[config.mk]
export PLATFORM = asap7
export DESIGN_NAME = spm_bus_if_flat
export DESIGN_NICKNAME = d
export VERILOG_FILES = /design/src/rtl/spm_bus_if_if.sv /design/src/rtl/spm_bus_if.sv /design/src/flat_wrapper.sv
export SDC_FILE = /design/constraint.sdc
export NUM_CORES = 1
export LEC_CHECK = 0
export ABC_AREA = 1
export BUFFER_PORTS_ARGS = -buffer_cell BUFx2_ASAP7_75t_R
export CORE_MARGIN = 1
export CORE_UTILIZATION = 45
export CORNER = TC
export CTS_CLUSTER_SIZE = 30
export DETAILED_ROUTE_END_ITERATION = 16
export PLACE_DENSITY_LB_ADDON = 0.12
export REMOVE_ABC_BUFFERS = 1
export SLEW_MARGIN = 5
export SYNTH_ARGS = -nofsm -noshare
export SYNTH_HDL_FRONTEND = slang
export SYNTH_SLANG_ARGS = --single-unit
[constraint.sdc]
# times in ps, capacitances in fF
create_clock -name clk -period 550 [get_ports clk]
set_clock_uncertainty 10 [all_clocks]
set_input_delay 82.5 -clock clk [delete_from_list [all_inputs] [get_ports clk]]
set_output_delay 82.5 -clock clk [all_outputs]
set_load 3 [all_outputs]
[src/rtl/spm_bus_if_if.sv]
// Shared-bus handshake bundle between a stage front end and the bus arbiter.
// All strobes are active-low; the master owns request/address/data-out.
interface spm_bus_if_if #(
    parameter int WORD_W = 32,
    parameter int ADDR_W = 30
);
    logic              bus_req_;
    logic              bus_grnt_;
    logic [ADDR_W-1:0] bus_addr;
    logic              bus_as_;
    logic              bus_rw;
    logic [WORD_W-1:0] bus_wr_data;
    logic [WORD_W-1:0] bus_rd_data;
    logic              bus_rdy_;

    modport master (
        output bus_req_,
        output bus_addr,
        output bus_as_,
        output bus_rw,
        output bus_wr_data,
        input  bus_grnt_,
        input  bus_rd_data,
        input  bus_rdy_
    );

    modport slave (
        input  bus_req_,
        input  bus_addr,
        input  bus_as_,
        input  bus_rw,
        input  bus_wr_data,
        output bus_grnt_,
        output bus_rd_data,
        output bus_rdy_
    );
endinterface

[src/rtl/spm_bus_if.sv]
// Stage memory front end: zero-wait scratchpad hits, shared-bus misses
// with request/grant/ready handshake, busy stall and read-data buffering.
module spm_bus_if #(
    parameter int           WORD_W     = 32,
    parameter int           ADDR_W     = 30,
    parameter int           SPM_ADDR_W = 12,
    parameter logic [2:0]   SPM_SEL    = 3'b011
) (
    input  logic                  clk,
    input  logic                  reset_,
    input  logic                  stall,
    input  logic                  flush,
    input  logic [ADDR_W-1:0]     addr,
    input  logic                  as_,
    input  logic                  rw,
    input  logic [WORD_W-1:0]     wr_data,
    output logic [WORD_W-1:0]     rd_data,
    output logic                  busy,
    output logic [SPM_ADDR_W-1:0] spm_addr,
    output logic                  spm_as_,
    output logic                  spm_rw,
    output logic [WORD_W-1:0]     spm_wr_data,
    input  logic [WORD_W-1:0]     spm_rd_data,
    spm_bus_if_if.master          bus
);

    typedef enum logic [1:0] {
        S_IDLE,
        S_REQ,
        S_ACCESS,
        S_STALL
    } state_t;

    state_t              state_q;
    logic                req_q;
    logic                as_q;
    logic                rw_q;
    logic [ADDR_W-1:0]   addr_q;
    logic [WORD_W-1:0]   wd_q;
    logic [WORD_W-1:0]   rd_buf;

    logic hit;
    logic access;
    logic idle;
    logic rdy;

    assign hit    = (addr[ADDR_W-1 -: 3] == SPM_SEL);
    assign access = !as_ && !flush;
    assign idle   = (state_q == S_IDLE);
    assign rdy    = !bus.bus_rdy_;

    assign spm_addr    = addr[SPM_ADDR_W-1:0];
    assign spm_rw      = rw;
    assign spm_wr_data = wr_data;
    assign spm_as_     = !(idle && access && hit);

    assign bus.bus_req_    = req_q;
    assign bus.bus_as_     = as_q;
    assign bus.bus_rw      = rw_q;
    assign bus.bus_addr    = addr_q;
    assign bus.bus_wr_data = wd_q;

    assign busy = (state_q == S_REQ)
               || (state_q == S_ACCESS && !rdy);

    // Completing bus read bypasses rd_buf so the stage sees it unstalled.
    always_comb begin
        rd_data = rd_buf;
        if (idle && hit) begin
            rd_data = spm_rd_data;
        end else if (state_q == S_ACCESS && rdy) begin
            rd_data = bus.bus_rd_data;
        end
    end

    always_ff @(posedge clk) begin
        if (!reset_) begin
            state_q <= S_IDLE;
            req_q   <= 1'b1;
            as_q    <= 1'b1;
            rw_q    <= 1'b1;
            addr_q  <= '0;
            wd_q    <= '0;
            rd_buf  <= '0;
        end else begin
            unique case (state_q)
                S_IDLE: begin
                    if (access && !hit) begin
                        req_q   <= 1'b0;
                        addr_q  <= addr;
                        rw_q    <= rw;
                        wd_q    <= wr_data;
                        state_q <= S_REQ;
                    end
                end
                S_REQ: begin
                    if (!bus.bus_grnt_) begin
                        as_q    <= 1'b0;
                        state_q <= S_ACCESS;
                    end
                end
                S_ACCESS: begin
                    // Strobe is a single-cycle pulse.
                    as_q <= 1'b1;
                    if (rdy) begin
                        rd_buf  <= bus.bus_rd_data;
                        req_q   <= 1'b1;
                        state_q <= stall ? S_STALL : S_IDLE;
                    end
                end
                S_STALL: begin
                    if (!stall) begin
                        state_q <= S_IDLE;
                    end
                end
                default: state_q <= S_IDLE;
            endcase
        end
    end

endmodule

[src/flat_wrapper.sv]
// flat-port wrapper written by rule: the top's interface ports become plain ports
module spm_bus_if_flat 
#(
    parameter int           WORD_W     = 32,
    parameter int           ADDR_W     = 30,
    parameter int           SPM_ADDR_W = 12,
    parameter logic [2:0]   SPM_SEL    = 3'b011
)
  (clk, reset_, stall, flush, addr, as_, rw, wr_data, rd_data, busy, spm_addr, spm_as_, spm_rw, spm_wr_data, spm_rd_data, bus_bus_req_, bus_bus_addr, bus_bus_as_, bus_bus_rw, bus_bus_wr_data, bus_bus_grnt_, bus_bus_rd_data, bus_bus_rdy_);
  spm_bus_if_if #(.WORD_W(WORD_W), .ADDR_W(ADDR_W)) bus_i ();
  input  logic clk;
  input  logic reset_;
  input  logic stall;
  input  logic flush;
  input  logic [ADDR_W-1:0] addr;
  input  logic as_;
  input  logic rw;
  input  logic [WORD_W-1:0] wr_data;
  output logic [WORD_W-1:0] rd_data;
  output logic busy;
  output logic [SPM_ADDR_W-1:0] spm_addr;
  output logic spm_as_;
  output logic spm_rw;
  output logic [WORD_W-1:0] spm_wr_data;
  input  logic [WORD_W-1:0] spm_rd_data;
  output wire logic [$bits(bus_i.bus_req_)-1:0] bus_bus_req_;
  output wire logic [$bits(bus_i.bus_addr)-1:0] bus_bus_addr;
  output wire logic [$bits(bus_i.bus_as_)-1:0] bus_bus_as_;
  output wire logic [$bits(bus_i.bus_rw)-1:0] bus_bus_rw;
  output wire logic [$bits(bus_i.bus_wr_data)-1:0] bus_bus_wr_data;
  input wire logic [$bits(bus_i.bus_grnt_)-1:0] bus_bus_grnt_;
  input wire logic [$bits(bus_i.bus_rd_data)-1:0] bus_bus_rd_data;
  input wire logic [$bits(bus_i.bus_rdy_)-1:0] bus_bus_rdy_;
  assign bus_bus_req_ = bus_i.bus_req_;
  assign bus_bus_addr = bus_i.bus_addr;
  assign bus_bus_as_ = bus_i.bus_as_;
  assign bus_bus_rw = bus_i.bus_rw;
  assign bus_bus_wr_data = bus_i.bus_wr_data;
  assign bus_i.bus_grnt_ = bus_bus_grnt_;
  assign bus_i.bus_rd_data = bus_bus_rd_data;
  assign bus_i.bus_rdy_ = bus_bus_rdy_;
  spm_bus_if #(.WORD_W(WORD_W), .ADDR_W(ADDR_W), .SPM_ADDR_W(SPM_ADDR_W), .SPM_SEL(SPM_SEL)) u_core (.clk(clk), .reset_(reset_), .stall(stall), .flush(flush), .addr(addr), .as_(as_), .rw(rw), .wr_data(wr_data), .rd_data(rd_data), .busy(busy), .spm_addr(spm_addr), .spm_as_(spm_as_), .spm_rw(spm_rw), .spm_wr_data(spm_wr_data), .spm_rd_data(spm_rd_data), .bus(bus_i));
endmodule
[asap7_excerpts/config.mk]
# From asap7/config.mk (excerpt)
# The design's config.mk overrides what is set with ?=.
export DONT_USE_CELLS          = *x1p*_ASAP7* *xp*_ASAP7*
export DONT_USE_CELLS          += SDF* ICG*
export PLACE_DENSITY ?= 0.60
export MIN_ROUTING_LAYER       ?= M2
export MIN_CLK_ROUTING_LAYER   ?= M4
export MAX_ROUTING_LAYER       ?= M7
[asap7_excerpts/tech.lef]
# From asap7/lef/asap7_tech_1x_201209.lef (excerpt)
LAYER M1
  TYPE ROUTING ;
  DIRECTION VERTICAL ;
  PITCH 0.036 ;
  WIDTH 0.018 ;
END M1
LAYER M2
  TYPE ROUTING ;
  DIRECTION HORIZONTAL ;
  WIDTH 0.018 ;
  PITCH 0.045 0.036 ;
END M2
LAYER M3
  TYPE ROUTING ;
  DIRECTION VERTICAL ;
  PITCH 0.036 ;
  WIDTH 0.018 ;
END M3
LAYER M4
  TYPE ROUTING ;
  DIRECTION HORIZONTAL ;
  PITCH 0.048 ;
  WIDTH 0.024 ;
END M4
LAYER M5
  TYPE ROUTING ;
  DIRECTION VERTICAL ;
  PITCH 0.048 ;
  WIDTH 0.024 ;
END M5
LAYER M6
  TYPE ROUTING ;
  DIRECTION HORIZONTAL ;
  PITCH 0.064 ;
  WIDTH 0.032 ;
END M6
LAYER M7
  TYPE ROUTING ;
  DIRECTION VERTICAL ;
  PITCH 0.064 ;
  WIDTH 0.032 ;
  TYPE ROUTING ;
  DIRECTION VERTICAL ;
END M7
# From asap7/lef/asap7sc7p5t_28_R_1x_220121a.lef (excerpt)
SITE asap7sc7p5t
  CLASS CORE ;
  SIZE 0.054 BY 0.270 ;
END asap7sc7p5t
[asap7_excerpts/setRC.tcl]
# From asap7/setRC.tcl (excerpt)
# kohm/um and fF/um, for estimates until the routed wires are extracted.
set_layer_rc -layer M2 -resistance 4.62311E-02 -capacitance 1.84542E-01
set_layer_rc -layer M3 -resistance 3.63251E-02 -capacitance 1.53955E-01
set_layer_rc -layer M4 -resistance 2.03083E-02 -capacitance 1.89434E-01
set_layer_rc -layer M5 -resistance 1.93005E-02 -capacitance 1.71593E-01
set_layer_rc -layer M6 -resistance 1.18619E-02 -capacitance 1.76146E-01
set_layer_rc -layer M7 -resistance 1.25311E-02 -capacitance 1.47030E-01
set_wire_rc -signal -resistance 3.23151E-02 -capacitance 1.73323E-01
set_wire_rc -clock -resistance 5.13971E-02 -capacitance 1.44549E-01
[asap7_excerpts/cells.lib]
/* An excerpt, not the whole library; the values are those that the flow read. Cells: for some kinds
   of gate, the type with the most instances after synthesis (run 1). It also covers part of the
   worst setup path after layout (run 1). Some of that path's arcs have their delay table, in full.
   Of an arc's conditions, only those that set its delay on the path are kept. Further tables are
   examples, with their first few index points only. Units and nominal conditions, the same in each
   file, are given once. Other cells, attributes and tables are omitted. */
/* asap7/lib/NLDM/asap7sc7p5t_AO_RVT_TT_nldm_211120.lib.gz */
library (asap7sc7p5t_AO_RVT_TT_nldm_211120) {
  delay_model : table_lookup;
  capacitive_load_unit (1,ff);
  leakage_power_unit : "1pW";
  time_unit : "1ps";
  voltage_unit : "1V";
  nom_temperature : 25;
  nom_voltage : 0.7;
  operating_conditions (PVT_0P7V_25C) {
    process : 1;
    temperature : 25;
    voltage : 0.7;
  }
  cell (AOI21x1_ASAP7_75t_R) {
    area : 0.11664;
    leakage_power () {
      value : 126.959;
    }
    pin (Y) {
      direction : output;
      function : "(!A1 * !B) + (!A2 * !B)";
      max_capacitance : 23.04;
    }
    pin (A1) {
      direction : input;
      capacitance : 1.11252;
    }
    pin (A2) {
      direction : input;
      capacitance : 0.963289;
    }
    pin (B) {
      direction : input;
      capacitance : 1.13437;
    }
  }
}
/* asap7/lib/NLDM/asap7sc7p5t_INVBUF_RVT_TT_nldm_220122.lib.gz */
library (asap7sc7p5t_INVBUF_RVT_TT_nldm_211120) {
  cell (INVx1_ASAP7_75t_R) {
    area : 0.04374;
    leakage_power () {
      value : 51.1588;
    }
    pin (Y) {
      direction : output;
      function : "!A";
      max_capacitance : 46.08;
    }
    pin (A) {
      direction : input;
      capacitance : 0.619928;
    }
  }
}
/* asap7/lib/NLDM/asap7sc7p5t_OA_RVT_TT_nldm_211120.lib.gz */
library (asap7sc7p5t_OA_RVT_TT_nldm_211120) {
  lu_table_template (delay_template_7x7_x1) {
    variable_1 : input_net_transition;
    variable_2 : total_output_net_capacitance;
  }
  power_lut_template (power_template_7x7_x1) {
    variable_1 : input_transition_time;
    variable_2 : total_output_net_capacitance;
  }
  cell (OA21x2_ASAP7_75t_R) {
    area : 0.10206;
    leakage_power () {
      value : 177.822;
    }
    pin (Y) {
      direction : output;
      function : "(A1 * B) + (A2 * B)";
      max_capacitance : 92.16;
      internal_power () {
        related_pin : "B";
        when : "(!A1 * A2)";
        rise_power (power_template_7x7_x1) {
          index_1 ("5, 10");
          index_2 ("1.44, 2.88, 5.76");
          values ( \
            "0.171632, 0.179926, 0.188341", \
            "0.167973, 0.176017, 0.184647" \
          );
        }
      }
    }
    pin (A1) {
      direction : input;
      capacitance : 0.554684;
    }
    pin (A2) {
      direction : input;
      capacitance : 0.584891;
    }
    pin (B) {
      direction : input;
      capacitance : 0.572654;
    }
  }
  cell (OAI21x1_ASAP7_75t_R) {
    area : 0.11664;
    pin (Y) {
      direction : output;
      function : "(!A1 * !A2) + (!B)";
      max_capacitance : 46.08;
      timing () {
        related_pin : "B";
        timing_sense : negative_unate;
        timing_type : combinational;
        when : "(!A1 * A2)";
        cell_rise (delay_template_7x7_x1) {
          index_1 ("5, 10, 20, 40, 80, 160, 320");
          index_2 ("0.72, 1.44, 2.88, 5.76, 11.52, 23.04, 46.08");
          values ( \
            "5.88369, 7.38164, 10.3578, 16.1743, 27.6714, 50.6539, 96.2304", \
            "7.60253, 9.22537, 12.1412, 17.976, 29.5605, 52.441, 97.9558", \
            "10.0604, 12.2765, 15.8883, 21.7398, 33.3176, 56.1454, 101.611", \
            "13.3827, 16.5399, 21.5145, 29.0774, 40.9278, 63.4128, 109.339", \
            "17.9001, 22.2885, 29.1687, 39.7426, 55.1024, 79.0053, 123.973", \
            "23.9921, 30.0369, 39.4875, 54.3169, 75.889, 107.361, 154.853", \
            "32.6278, 40.5544, 53.4187, 73.6242, 103.975, 147.918, 211.22" \
          );
        }
      }
    }
    pin (A1) {
      direction : input;
      capacitance : 1.1124;
    }
    pin (A2) {
      direction : input;
      capacitance : 0.952497;
    }
    pin (B) {
      direction : input;
      capacitance : 1.25069;
    }
  }
}
/* asap7/lib/NLDM/asap7sc7p5t_SEQ_RVT_TT_nldm_220123.lib */
library (asap7sc7p5t_SEQ_RVT_TT_nldm_220123) {
  power_lut_template (passive_power_template_7x1) {
    variable_1 : input_transition_time;
  }
  cell (DFFHQNx1_ASAP7_75t_R) {
    area : 0.2916;
    leakage_power () {
      value : 229.737;
    }
    pin (QN) {
      direction : output;
      function : "IQN";
      max_capacitance : 46.08;
    }
    pin (CLK) {
      direction : input;
      capacitance : 0.474736;
      internal_power () {
        when : "(!D * !QN)";
        fall_power (passive_power_template_7x1) {
          index_1 ("5, 10");
          values ( \
            "0.573837, 0.570405" \
          );
        }
      }
    }
    pin (D) {
      direction : input;
      capacitance : 0.558822;
    }
    ff (IQN,IQNN) {
      clocked_on : "CLK";
      next_state : "!D";
    }
  }
}
/* asap7/lib/NLDM/asap7sc7p5t_SIMPLE_RVT_TT_nldm_211120.lib.gz */
library (asap7sc7p5t_SIMPLE_RVT_TT_nldm_211120) {
  lu_table_template (delay_template_7x7_x1) {
    variable_1 : input_net_transition;
    variable_2 : total_output_net_capacitance;
  }
  cell (AND4x1_ASAP7_75t_R) {
    area : 0.10206;
    pin (Y) {
      direction : output;
      function : "(A * B * C * D)";
      max_capacitance : 46.08;
      timing () {
        related_pin : "A";
        timing_sense : positive_unate;
        timing_type : combinational;
        cell_rise (delay_template_7x7_x1) {
          index_1 ("5, 10, 20, 40, 80, 160, 320");
          index_2 ("0.72, 1.44, 2.88, 5.76, 11.52, 23.04, 46.08");
          values ( \
            "26.4162, 30.5538, 37.5555, 49.8117, 72.9478, 118.481, 209.32", \
            "27.5484, 31.7214, 38.6715, 50.9295, 74.0567, 119.622, 210.427", \
            "30.1695, 34.3027, 41.2806, 53.5437, 76.6847, 122.23, 213.064", \
            "35.3455, 39.5415, 46.5247, 58.8428, 82.0134, 127.564, 218.403", \
            "42.5399, 46.7576, 53.8977, 66.5194, 89.9489, 135.52, 226.378", \
            "53.2209, 57.5079, 64.6794, 77.1649, 100.572, 146.763, 237.737", \
            "67.9885, 72.8673, 80.2046, 92.7084, 116.077, 162.231, 253.796" \
          );
        }
      }
    }
    pin (A) {
      direction : input;
      capacitance : 0.59462;
    }
    pin (B) {
      direction : input;
      capacitance : 0.552521;
    }
    pin (C) {
      direction : input;
      capacitance : 0.549304;
    }
    pin (D) {
      direction : input;
      capacitance : 0.567779;
    }
  }
}
Word-level counts from Yosys, hierarchy flattened
Cells that the tools add are included.
Widths: inputs -> output; s select.
{ "classes": {"n_reduce_logical": 21, "bitwise": 1, "n_mux": 13, "eq_ne": 8} }
{ "ops": {"columns": ["cell", "count"], "rows": [
  ["$mux 32", 2],
  ["$mux 2", 5],
  ["$ne 2x2->1 const B", 4],
  ["$pmux 2 s4", 1],
  ["$logic_and 1x1->1", 7],
  ["$reduce_and 2->1", 3],
  ["$logic_not 1->1", 5],
  ["$eq 2x2->1 const B", 2],
  ["$pmux 1 s2", 2],
  ["$reduce_and 4->1", 1],
  ["$reduce_bool 2->1", 2],
  ["$eq 3x2->1 const B", 1],
  ["$mux 1", 3],
  ["$reduce_and 3->1", 1],
  ["$eq 2x1->1 const B", 1],
  ["$logic_not 2->1", 1],
  ["$logic_or 1x1->1", 1],
  ["$not 1->1", 1]
]} }
{ "word_totals": {"register_bits": 99, "output_inout_bits": 144, "input_bits": 134, "elab_cells": 50} }

Longest topological paths before layout
Gate-level depths: netlist (run 1).
{ "depth": {"ltp_word": 5, "mapped_depth": 8, "mapped_depth_nobuf": 6} }

Worst setup path before layout (run 1)
OpenSTA, ideal clock, no wires.
{ "synth_timing": {"path_kind": "register to output", "startpoint": "reg u_core.state_q[1]", "endpoint": "out rd_data[10]", "n_path_buf": 2, "path_stages_with_launch": 8, "setup_slack_ps": 239.6, "arrival_time_ps": 217.9, "cell_sequence": "DFFHQNx1 -> INVx3 -> AND3x4 -> BUFx12f -> BUFx6f -> NAND2x1 -> OA21x2 -> OAI21x1"} }
{ "synth_between": {"elab_chain_len": 4} }
{ "synth_rtl": {"columns": ["item", "line", "text"], "rows": [
  ["start: declaration", "spm_bus_if.sv:34", "state_t state_q;"],
  ["start signal: assignment", "spm_bus_if.sv:108", "state_q <= stall ? S_STALL : S_IDLE;"],
  ["$eq 2x2->1", "spm_bus_if.sv:71", "end else if (state_q == S_ACCESS && rdy) begin"],
  ["$logic_and 1x1->1", "spm_bus_if.sv:71", null],
  ["$mux 32", "spm_bus_if.sv:71", null],
  ["$mux 32 *", "spm_bus_if.sv:69", "if (idle && hit) begin"],
  ["end: declaration", "flat_wrapper.sv:19", "output logic [WORD_W-1:0] rd_data;"]
]} }
Mark *: on every way between the ends. The rest lies on a longest branch, timed or not.

Worst setup path in the final report (run 1)
{ "layout_timing": {"startpoint": "reg u_core.state_q[0]", "endpoint": "out rd_data[29]"} }
The elaborated chain is that of the path after synthesis.

Use of the excerpt's cells after synthesis (run 1)
{ "synth_cell_usage": {"columns": ["cell", "count", "total_area_um2"], "rows": [
  ["INVx1", 131, 5.730],
  ["DFFHQNx1", 99, 28.868],
  ["OA21x2", 93, 9.492],
  ["AOI21x1", 67, 7.815],
  ["OAI21x1", 35, 4.082],
  ["AND4x1", 1, 0.102],
  ["other types (16)", 205, 19.421],
  ["all cells", 631, 75.510]
]} }

Slew, load and delay along the final worst setup path (run 1)
Loads are pin plus wire capacitance. Wire resistance can move a delay away from a plain table lookup.
{ "layout_path_start": {"path_kind": "register to output", "launch_clk_at_ps": 64.6} }
{ "layout_path_arcs": {"columns": ["cell", "pins", "edge_in_out", "input_wire_delay_ps", "in_slew_ps", "fanout", "output_load_fF", "arc_delay_ps"], "rows": [
  ["DFFHQNx1", "CLK->QN", "rise->rise", 0.0, 27.3, 6, 6.80, 83.9],
  ["NAND2x2", "B->Y", "rise->fall", 0.6, 71.6, 2, 3.29, 21.7],
  ["INVx2", "A->Y", "fall->rise", 0.2, 26.7, 2, 1.87, 13.5],
  ["AND4x1", "A->Y", "rise->rise", 0.2, 15.5, 8, 10.97, 72.5],
  ["BUFx10", "A->Y", "rise->rise", 1.8, 106.8, 37, 48.64, 54.2],
  ["NAND2x1", "B->Y", "rise->fall", 22.4, 88.8, 1, 1.27, 20.6],
  ["OAI21x1", "B->Y", "fall->rise", 0.0, 26.0, 1, 0.65, 10.8],
  ["BUFx2", "A->Y", "rise->rise", 0.1, 28.2, 1, 3.35, 28.6]
]} }
{ "layout_capture": {"arrival_time_ps": 396.3, "required_time_ps": 457.5, "setup_slack_ps": 61.2} }

==> summary.txt, run 1 <==
Outcome
  • Outcome: finished, final reports clean

Timing
  • Unrepaired setup endpoints after global routing: no
  • Final Hold Viols: 0
  • Total Negative Setup Slacks: 0 ps
  • Least-Margin Pin Slew: around 220 ps
  • Slew HR: 0.301
  • Final period util: 0.889
  • Tmin final: just under 500 ps
  • Max Transition Viols Final: 0
  • Max Clk Rate: about 2000 MHz
  • Final setup viols: 0

Clock network
  • Clock root buffer master: BUFx4
  • Longest Clk Path Bufs: 2
  • CTS tree: built
  • Total CTS buffers: 9
  • # clock sinks: slightly below 100
  • Worst-Skew Late Latency: between 60 and 70 ps
  • Cts repair resizes: 0
  • Hold Buf Count CTS: 0
  • Post-CTS Setup Repair Bufs: 0
  • H-tree level count: 3
  • Worst-path clk slew: approximately 30 ps

Power
  • Final Total Pwr: between 0.6 and 0.7 mW
  • PwrDens: between 6000 and 7000 nW/µm²
  • LEAKAGE: about 90 nW
  • Worst VDD drop: 1.72 mV

Worst setup path
  • Startpoint Class: register
  • CP endpoint kind: output port
  • Crit path kind: reg -> out
  • Worst EP required: around 460 ps
  • Arrival time worst endpoint: about 400 ps
  • R2R Setup Slk: approximately 230 ps
  • Max FO, Critical Path: 37

Detailed routing
  • DR vias: between 5,000 and 6,000
  • Wire per inst: ~1.7 µm
  • Vias per inst: 5.83
  • Final Routed Wirelength: approximately 1600 µm
  • Max layer used: M5
  • M3 WL post-DR: about 620 µm
  • Iter 0 DRT Violations: 89
  • Detailed Routing Iterations Pass 1: 3
  • DRT antenna net count: 0
  • DR DRC count: 0
  • WL M4: ~220 µm
  • DRT M2 WL: 620 µm

Cells and area
  • Total area of sequential cells: about 29 µm²
  • Antenna cells: 0
  • Fin util: 0.573
  • Synth-to-layout area growth: 24.3%
  • Most frequent cells in the layout: BUFx2 (277), INVx1 (130), DFFHQNx1 (99)
  • Nets: 978
  • Most common cell after layout, fill and taps aside: BUFx2
  • # fillers: 900
  • Multi-input gate area: 33.5 µm²
  • Share of post-route cells with drive strength above 1: 0.495

Floorplan
  • # IOs: about 280
  • Starting density of the core: 0.461
  • Die H: 15.0 µm
  • Core box area: ~160 µm²
  • Die width: around 15 µm
  • Area of the die: between 200 and 250 µm²
  • Row cnt: 47

Yosys
  • Cell count after synthesis: 631
  • Synth top area share: 0.382
  • XOR/XNOR Fraction of Synth Area: 0
  • Cell Area, Synth: 75.5 µm²
  • Avg Cell Area, Syn: roughly 0.12 µm²
  • Synth Warn #: 1
  • Netlist cell types: 22
  • Compound-cell area share of the yosys netlist: 0.288
  • Adder-cell share of the synthesized area: 0
  • Simple-gate share of the synthesized area: 0.155
  • Synth Register Bits: 99
  • Main area contributors after synthesis: DFFHQNx1 (38%), OA21x2 (13%), AOI21x1 (10%)
  • Yosys top cell by area: DFFHQNx1
  • Post-synthesis sequential area ratio: 0.382
  • Largest family of logic cells by synthesized area: compound AO/OA/AOI/OAI gates

Placed design
  • Gp weighted congestion: roughly 0.56
  • HPWL Detailed: between 1000 and 1500 µm
  • I/O Buffers: 277

GRT
  • Largest net degree at the start of global routing: 66
  • Grt ovf: 0
  • GRT Util Overall: 0.0859
  • Vias in the first global route: ~5,500
  • First-pass GRT wire length: roughly 2500 µm

Hold path
  • Hold Path Class: in -> reg

Run
  • Max cap viols: 0
critical path, stage by stage, from the launching register on:
cell and delay (ps):
DFFHQNx1 84, NAND2x2 22, INVx2 14, AND4x1 73, BUFx10 54, NAND2x1 21
OAI21x1 11, BUFx2 29
through the flow:
stage	area (µm²)	std cells	hold slack [ps]	worst slack, ps
2_1_floorplan	68.2	548	40.3	-106
3_3_place_gp	92.2	927	41.6	140
3_5_place_dp	92.2	927	43.3	135
4_1_cts	93.9	943	21.9	63.8
5_1_grt	93.9	943	18.0	45.2
6_report	93.9	943	24.2	61.2
path summary, 6_finish.rpt:
kind | depth (start not counted) | start | end
setup reg to reg | 5 | u_core.state_q[0] | u_core.bus.bus_addr[16]
hold reg to reg | 1 | u_core.bus.bus_rw | u_core.bus.bus_rw
setup / recovery | 7 | u_core.state_q[0] | rd_data[29]
hold / removal | 3 | reset_ | u_core.bus.bus_addr[29]
sequential cells by signal, summed over array words and instances (netlist names):
signal,count
u_core.bus.bus_rw,1
u_core.state_q,2
u_core.bus.bus_as_,1
u_core.bus.bus_req_,1
u_core.rd_buf,32
u_core.bus.bus_wr_data,32
u_core.bus.bus_addr,30
power breakdown:
group,leakage [nW],internal (mW),switching [mW]
Sequential,22.0,0.258,0.0110
Clock,2.15,0.0491,0.0725
Combinational,64.1,0.0989,0.143
cell type report:
class	instances	share of cell area
clock buffer	11	0.0141
multi-input combinational	316	0.356
clock inverter	5	0.00435
timing repair buffer	285	0.226
inverter	133	0.0629
sequential	99	0.307
tap	94	0.0292
cell usage after synthesis, drive strengths merged:
cell type  instances
AND3               3
NAND3              1
BUF               83
INV              133
AO21               4
AOI21             67
OAI21             35
DFFHQN            99
OA21              93
NOR2              40
AND4               1
NAND2             70
OR3                2
logic make-up (layout without fill, tap and decap cells):
| kind of cell | Yosys count | count (layout) |
|---|---|---|
| simple gates | 117 | 117 |
| compound gates | 199 | 199 |
| buf+inv | 216 | 434 |
| flops | 99 | 99 |
routing by layer:
| metal | track usage | vias to the layer above |
|---|---|---|
| M1 | - | 2313 |
| M2 | 0.181 | 2687 |
| M3 | 0.139 | 357 |
| M4 | 0.0598 | 140 |
| M5 | 0.0502 | 0 |
| M6 | 0 | 0 |
| M7 | 0 | - |
No activity file was read; power rests on OpenSTA's default activity.
==> run 2: changes to the inputs <==
--- a/config.mk
+++ b/config.mk
@@ -5,7 +5,7 @@
 export SDC_FILE = /design/constraint.sdc
 export NUM_CORES = 1
 export LEC_CHECK = 0
-export ABC_AREA = 1
+export ABC_AREA = 0
 export BUFFER_PORTS_ARGS = -buffer_cell BUFx2_ASAP7_75t_R
 export CORE_MARGIN = 1
 export CORE_UTILIZATION = 45
==> summary.txt, run 2 <==
Worst setup path
  • CP endpoint kind: output port
  • Reg2reg path depth: 5
  • Startpoint Class: register
  • R2R Path End: u_core.bus.bus_wr_data[9]
  • Critical path's largest stage delay: around 120 ps
  • CP cell instances: AND4x1 -> AND2x2 -> AO21x1 -> BUFx2
  • Max FO, Critical Path: 32
  • Worst path buffer plus inverter count: 1
  • Crit path kind: reg -> out
  • Arrival time worst endpoint: approximately 370 ps
  • R2R Setup Slk: 216 ps
  • Worst EP required: between 400 and 500 ps
  • RR Startpoint: u_core.state_q[0]
  • Slowest stage cell, crit path: AND4x1
  • Crit-path leading delay family: simple AND/OR/NAND/NOR gates

Power
  • LEAKAGE: around 88 nW
  • Reg power frac: 0.463
  • P_int: between 0.3 and 0.4 mW
  • Worst VDD drop: between 1.5 and 2 mV
  • Comb power frac: 0.246
  • Switching power: 0.144 mW
  • Clock power share: 0.291
  • Sw frac: 0.278
  • Final Total Pwr: 0.518 mW
  • PwrDens: approximately 5800 nW/µm²

Placed design
  • I/O Buffers: ~280
  • Cells after DPL: slightly below 900
  • HPWL Detailed: about 1300 µm
  • Gp weighted congestion: 0.567
  • Post-place setup slack: roughly 120 ps
  • DP Area: 87.5 µm²

GRT
  • M4 Track Usage GR: 0.0641
  • Top Usage Layer GRT: M2
  • Largest net degree at the start of global routing: 74
  • Grt ovf: 0
  • M2 GRT Util: 0.196
  • First-pass GRT wire length: approximately 2600 µm
  • Vias in the first global route: 5,448
  • Grt M3 use: 0.151
  • GRT Util Overall: 0.0928

Floorplan
  • Row cnt: 46
  • Area of the die: ~210 µm²
  • Starting density of the core: 0.459
  • Core box area: ~160 µm²
  • Die width: 14.6 µm
  • Die H: about 15 µm
  • # IOs: approximately 280

Clock network
  • Hold Buf Count CTS: 0
  • # clock sinks: 99
  • CTS tree: built
  • Post-CTS Setup Repair Bufs: 0
  • Longest Clk Path Bufs: 2
  • Total CTS buffers: 9
  • H-tree level count: 3
  • Worst-path clk slew: around 30 ps
  • Clock root buffer master: BUFx4
  • Worst-Skew Late Latency: around 65 ps
  • Cts repair resizes: 0

Run
  • Max cap viols: 0

Yosys
  • Cell Area, Synth: about 71 µm²
  • Synth Warn #: 1
  • Synth top area share: 0.404
  • Yosys top cell by area: DFFHQNx1
  • Asr flop ratio synth: 0
  • Top-count cell post-synth: INVx1
  • Netlist cell types: 23
  • Cell count after synthesis: between 600 and 700
  • Avg Cell Area, Syn: 0.118 µm²
  • Main area contributors after synthesis: DFFHQNx1 (40%), OA211x2 (10%), AND2x2 (8.1%)
  • Top cells by count, synth: INVx1 (101), DFFHQNx1 (99), BUFx2 (73)
  • Post-synthesis sequential area ratio: 0.404
  • Synth Register Bits: 99
  • Ys flop type: DFFHQNx1

Cells and area
  • Antenna cells: 0
  • Multi-input gate area: ~30 µm²
  • Nets: 943
  • Post-Layout Cell Count: ~910
  • Fin area: 89.8 µm²
  • Total area of sequential cells: around 29 µm²
  • Synth-to-layout area growth: 25.8%
  • # fillers: between 800 and 900
  • Fin util: 0.577
  • Most frequent cells in the layout: BUFx2 (279), INVx1 (101), DFFHQNx1 (99)
  • Most common cell after layout, fill and taps aside: BUFx2
  • Share of post-route cells with drive strength above 1: 0.579

Timing
  • Max Clk Rate: about 2100 MHz
  • Tmin final: roughly 470 ps
  • Max Transition Viols Final: 0
  • Total Negative Setup Slacks: 0 ps
  • Slew HR: 0.286
  • Final Hold Viols: 0
  • Worst setup margin: 84.0 ps
  • Least-Margin Pin Slew: 228 ps
  • Final setup viols: 0
  • Final period util: 0.847
  • Unrepaired setup endpoints after global routing: no
  • Fin Hold WS: about 34 ps

Outcome
  • Outcome: finished, final reports clean

Detailed routing
  • DR DRC count: 0
  • DR vias: 5,553
  • Final Routed Wirelength: between 1500 and 2000 µm
  • Wire per inst: about 1.8 µm
  • Vias per inst: about 6
  • Iter 0 DRT Violations: 202
  • Detailed Routing Iterations Pass 1: 4
  • DRT antenna net count: 0

Hold path
  • Hold Path Sink: u_core.bus.bus_addr[25]
  • Hold Path Class: in -> reg
  • Cells on Worst Hold Path: 2
  • Min-delay src: addr[25]
-- run 2: how the worst max path moves through the flow --
stage / cells after the start / end / slack, ps / start
3_5_place_dp: 6 / rd_data[14] / 122 / addr[28]
2_1_floorplan: 4 / u_core.bus.bus_rw / 36 / u_core.state_q[1]
5_1_grt: 4 / rd_data[14] / 66 / u_core.state_q[0]
3_3_place_gp: 6 / rd_data[10] / 129 / addr[28]
6_report: 4 / rd_data[14] / 84 / u_core.state_q[0]
4_1_cts: 4 / rd_data[14] / 85 / u_core.state_q[0]
-- run 2: layout make-up --
cell class	instances	share of cell area
clock inverter	1	0.000812
clock buffer	15	0.0252
sequential	99	0.321
inverter	102	0.0498
timing repair buffer	284	0.233
tap	92	0.0299
multi-input combinational	313	0.340
-- run 2: worst reg2reg max path, stage by stage, from the launching register on --
cell,delay (ps)
DFFHQNx1,84
NAND2x2,24
AO211x2,83
BUFx6f,68
NAND2x1,24
OA211x2,37
-- run 2: cells by family (layout without fill, tap and decap cells) --
logic type / Yosys count / in the layout / synth area share
AO/OA/AOI/OAI: 138 / 138 / 0.205
buffers and inverters: 191 / 402 / 0.168
flip-flops: 99 / 99 / 0.404
AND/OR/NAND/NOR: 175 / 175 / 0.223
-- run 2: power by group through the flow --
stage               clock network (mW)  registers [mW]  logic, mW
floorplan                            0           0.249     0.0728
global placement                     0           0.249      0.127
detailed placement                   0           0.249      0.128
CTS                              0.153           0.240      0.128
global route                     0.160           0.241      0.134
finish                           0.151           0.240      0.127
-- run 2: metal layers --
| layer | share of wire | wire length (µm) |
|---|---|---|
| M7 | 0 | 0 |
| M6 | 0 | 0 |
| M5 | 0.083 | 137 |
| M4 | 0.16 | 266 |
| M3 | 0.38 | 628 |
| M2 | 0.37 | 611 |
==> run 3: changes to the inputs <==
--- a/config.mk
+++ b/config.mk
@@ -5,7 +5,7 @@
 export SDC_FILE = /design/constraint.sdc
 export NUM_CORES = 1
 export LEC_CHECK = 0
-export ABC_AREA = 0
+export ABC_AREA = 1
 export BUFFER_PORTS_ARGS = -buffer_cell BUFx2_ASAP7_75t_R
 export CORE_MARGIN = 1
 export CORE_UTILIZATION = 45
==> constraint.sdc (replaced) <==
# times in ps, capacitances in fF
create_clock -name clk -period 460 [get_ports clk]
set_clock_uncertainty 10 [all_clocks]
set_input_delay 69 -clock clk [delete_from_list [all_inputs] [get_ports clk]]
set_output_delay 69 -clock clk [all_outputs]
set_load 3 [all_outputs]
==> summary.txt, run 3 (synthesis results as in run 1) <==
Outcome
  • Outcome: finished, final reports clean

Cells and area
  • Most common cell after layout, fill and taps aside: BUFx2
  • Share of post-route cells with drive strength above 1: 0.496
  • Fin area: 94.0 µm²
  • Synth-to-layout area growth: 24.5%
  • Nets: 980
  • Post-Layout Cell Count: roughly 950
  • Antenna cells: 0
  • # fillers: 935
  • Most frequent cells in the layout: BUFx2 (281), INVx1 (130), DFFHQNx1 (99)

Timing
  • Max Transition Viols Final: 0
  • Final period util: 0.960
  • Total Negative Setup Slacks: 0 ps
  • Least-Margin Pin Slew: around 240 ps
  • Final setup viols: 0
  • Unrepaired setup endpoints after global routing: no
  • Slew HR: 0.258
  • Final Hold Viols: 0
  • Max Clk Rate: approximately 2300 MHz
  • Fin Hold WS: 12.8 ps
  • Tmin final: about 440 ps

Floorplan
  • Die H: ~15 µm
  • Area of the die: 224 µm²
  • Core box area: 164 µm²
  • # IOs: between 200 and 300
  • Row cnt: 47
  • Die width: 15.0 µm
  • Starting density of the core: 0.461

Hold path
  • Hold Path Class: in -> reg
  • Min-delay src: reset_

Clock network
  • Post-CTS Setup Repair Bufs: 0
  • Hold Buf Count CTS: 0
  • H-tree level count: 3
  • Clock root buffer master: BUFx4
  • CTS tree: built
  • Worst-path clk slew: about 27 ps
  • Total CTS buffers: 9
  • # clock sinks: between 90 and 100
  • Longest Clk Path Bufs: 2
  • Cts repair resizes: 0
  • Worst-Skew Late Latency: around 65 ps

Detailed routing
  • DR vias: between 5,000 and 6,000
  • Detailed Routing Iterations Pass 1: 2
  • DR DRC count: 0
  • Final Routed Wirelength: ~1600 µm
  • DRT antenna net count: 0
  • Vias per inst: 5.87
  • Wire per inst: 1.66 µm
  • Iter 0 DRT Violations: approximately 120

Worst setup path
  • Arrival time worst endpoint: approximately 360 ps
  • Max FO, Critical Path: 40
  • Startpoint Class: register
  • CP endpoint kind: output port
  • Crit path kind: reg -> out
  • RR Startpoint: u_core.state_q[0]
  • Worst EP required: between 300 and 400 ps
  • CP Launch Point: u_core.state_q[0]

Placed design
  • Cells after DPL: 929
  • DP Area: about 92 µm²
  • HPWL Detailed: 1260 µm
  • I/O Buffers: 277
  • Gp weighted congestion: 0.562

GRT
  • GRT Util Overall: 0.0854
  • Largest net degree at the start of global routing: 68
  • Vias in the first global route: 5,614
  • First-pass GRT wire length: ~2500 µm
  • Grt ovf: 0

Power
  • LEAKAGE: 88.6 nW
  • Final Total Pwr: about 0.75 mW
  • PwrDens: about 8000 nW/µm²
  • Worst VDD drop: between 1.5 and 2 mV

Run
  • Max cap viols: 0
-- run 3: changes by cell type in the layout (fill, tap and decap cells not counted), sizes merged, moves of 3 or more --
cell	before	now
NAND2	66	70
BUF	299	302
NOR2	1	40
OR4	32	0
OA21	33	93
OR2	4	0
AOI21	1	67
AND2	67	0
OA211	64	0
AO21	38	4
INV	103	134
OAI21	0	35
-- run 3: layout make-up --
| cell class | count | area (µm²) | share of cell area |
|---|---|---|---|
| repair buffers | 287 | 21.4 | 0.228 |
| clock inverters | 1 | 0.0729 | 0.000776 |
| flip-flops and latches | 99 | 28.9 | 0.307 |
| well taps | 94 | 2.74 | 0.0292 |
| clock buffers | 15 | 1.53 | 0.0163 |
| multi-input cells | 316 | 33.5 | 0.356 |
| inverters | 133 | 5.90 | 0.0628 |
-- run 3: worst max-delay path: stages (launching register included) --
cell and delay [ps]:
DFFHQNx1 85, NAND2x2 22, INVx2 13, AND4x1 40, BUFx6f 43, NAND2x1 24, OAI21x1 12, BUFx2 29
-- run 3: worst paths after layout --
| check | cells past startpoint | slack [ps] | endpoint |
|---|---|---|---|
| worst max-delay path | 7 | 18 | rd_data[29] |
| worst min-delay path | 3 | 13 | u_core.bus.bus_addr[29] |
| worst max register to register | 5 | 154 | u_core.bus.bus_addr[10] |
| worst min register to register | 1 | 42 | u_core.bus.bus_rw |
-- run 3: per-layer routing --
metal | part of all wire | track usage | wire length (µm) | vias to the layer above
M3 | 0.40 | 0.141 | 623 | 356
M2 | 0.38 | 0.176 | 590 | 2726
M7 | 0 | 0 | 0 | -
M6 | 0 | 0 | 0 | 0
M1 | - | - | - | 2317
M5 | 0.083 | 0.0496 | 130 | 0
M4 | 0.14 | 0.0601 | 228 | 148
-- run 3: metrics by stage --
step                      setup WS (ps)   util
after floorplan                    -183      -
after global placement              100  0.564
after detailed placement           96.4  0.564
after CTS                          21.5  0.574
after global routing               3.04  0.574
final                              18.2  0.574
-- run 3: power breakdown --
group / total, mW / internal, mW / switching [mW]
Clock: 0.137 / 0.0577 / 0.0795
Combinational: 0.290 / 0.120 / 0.170
Sequential: 0.322 / 0.309 / 0.0133
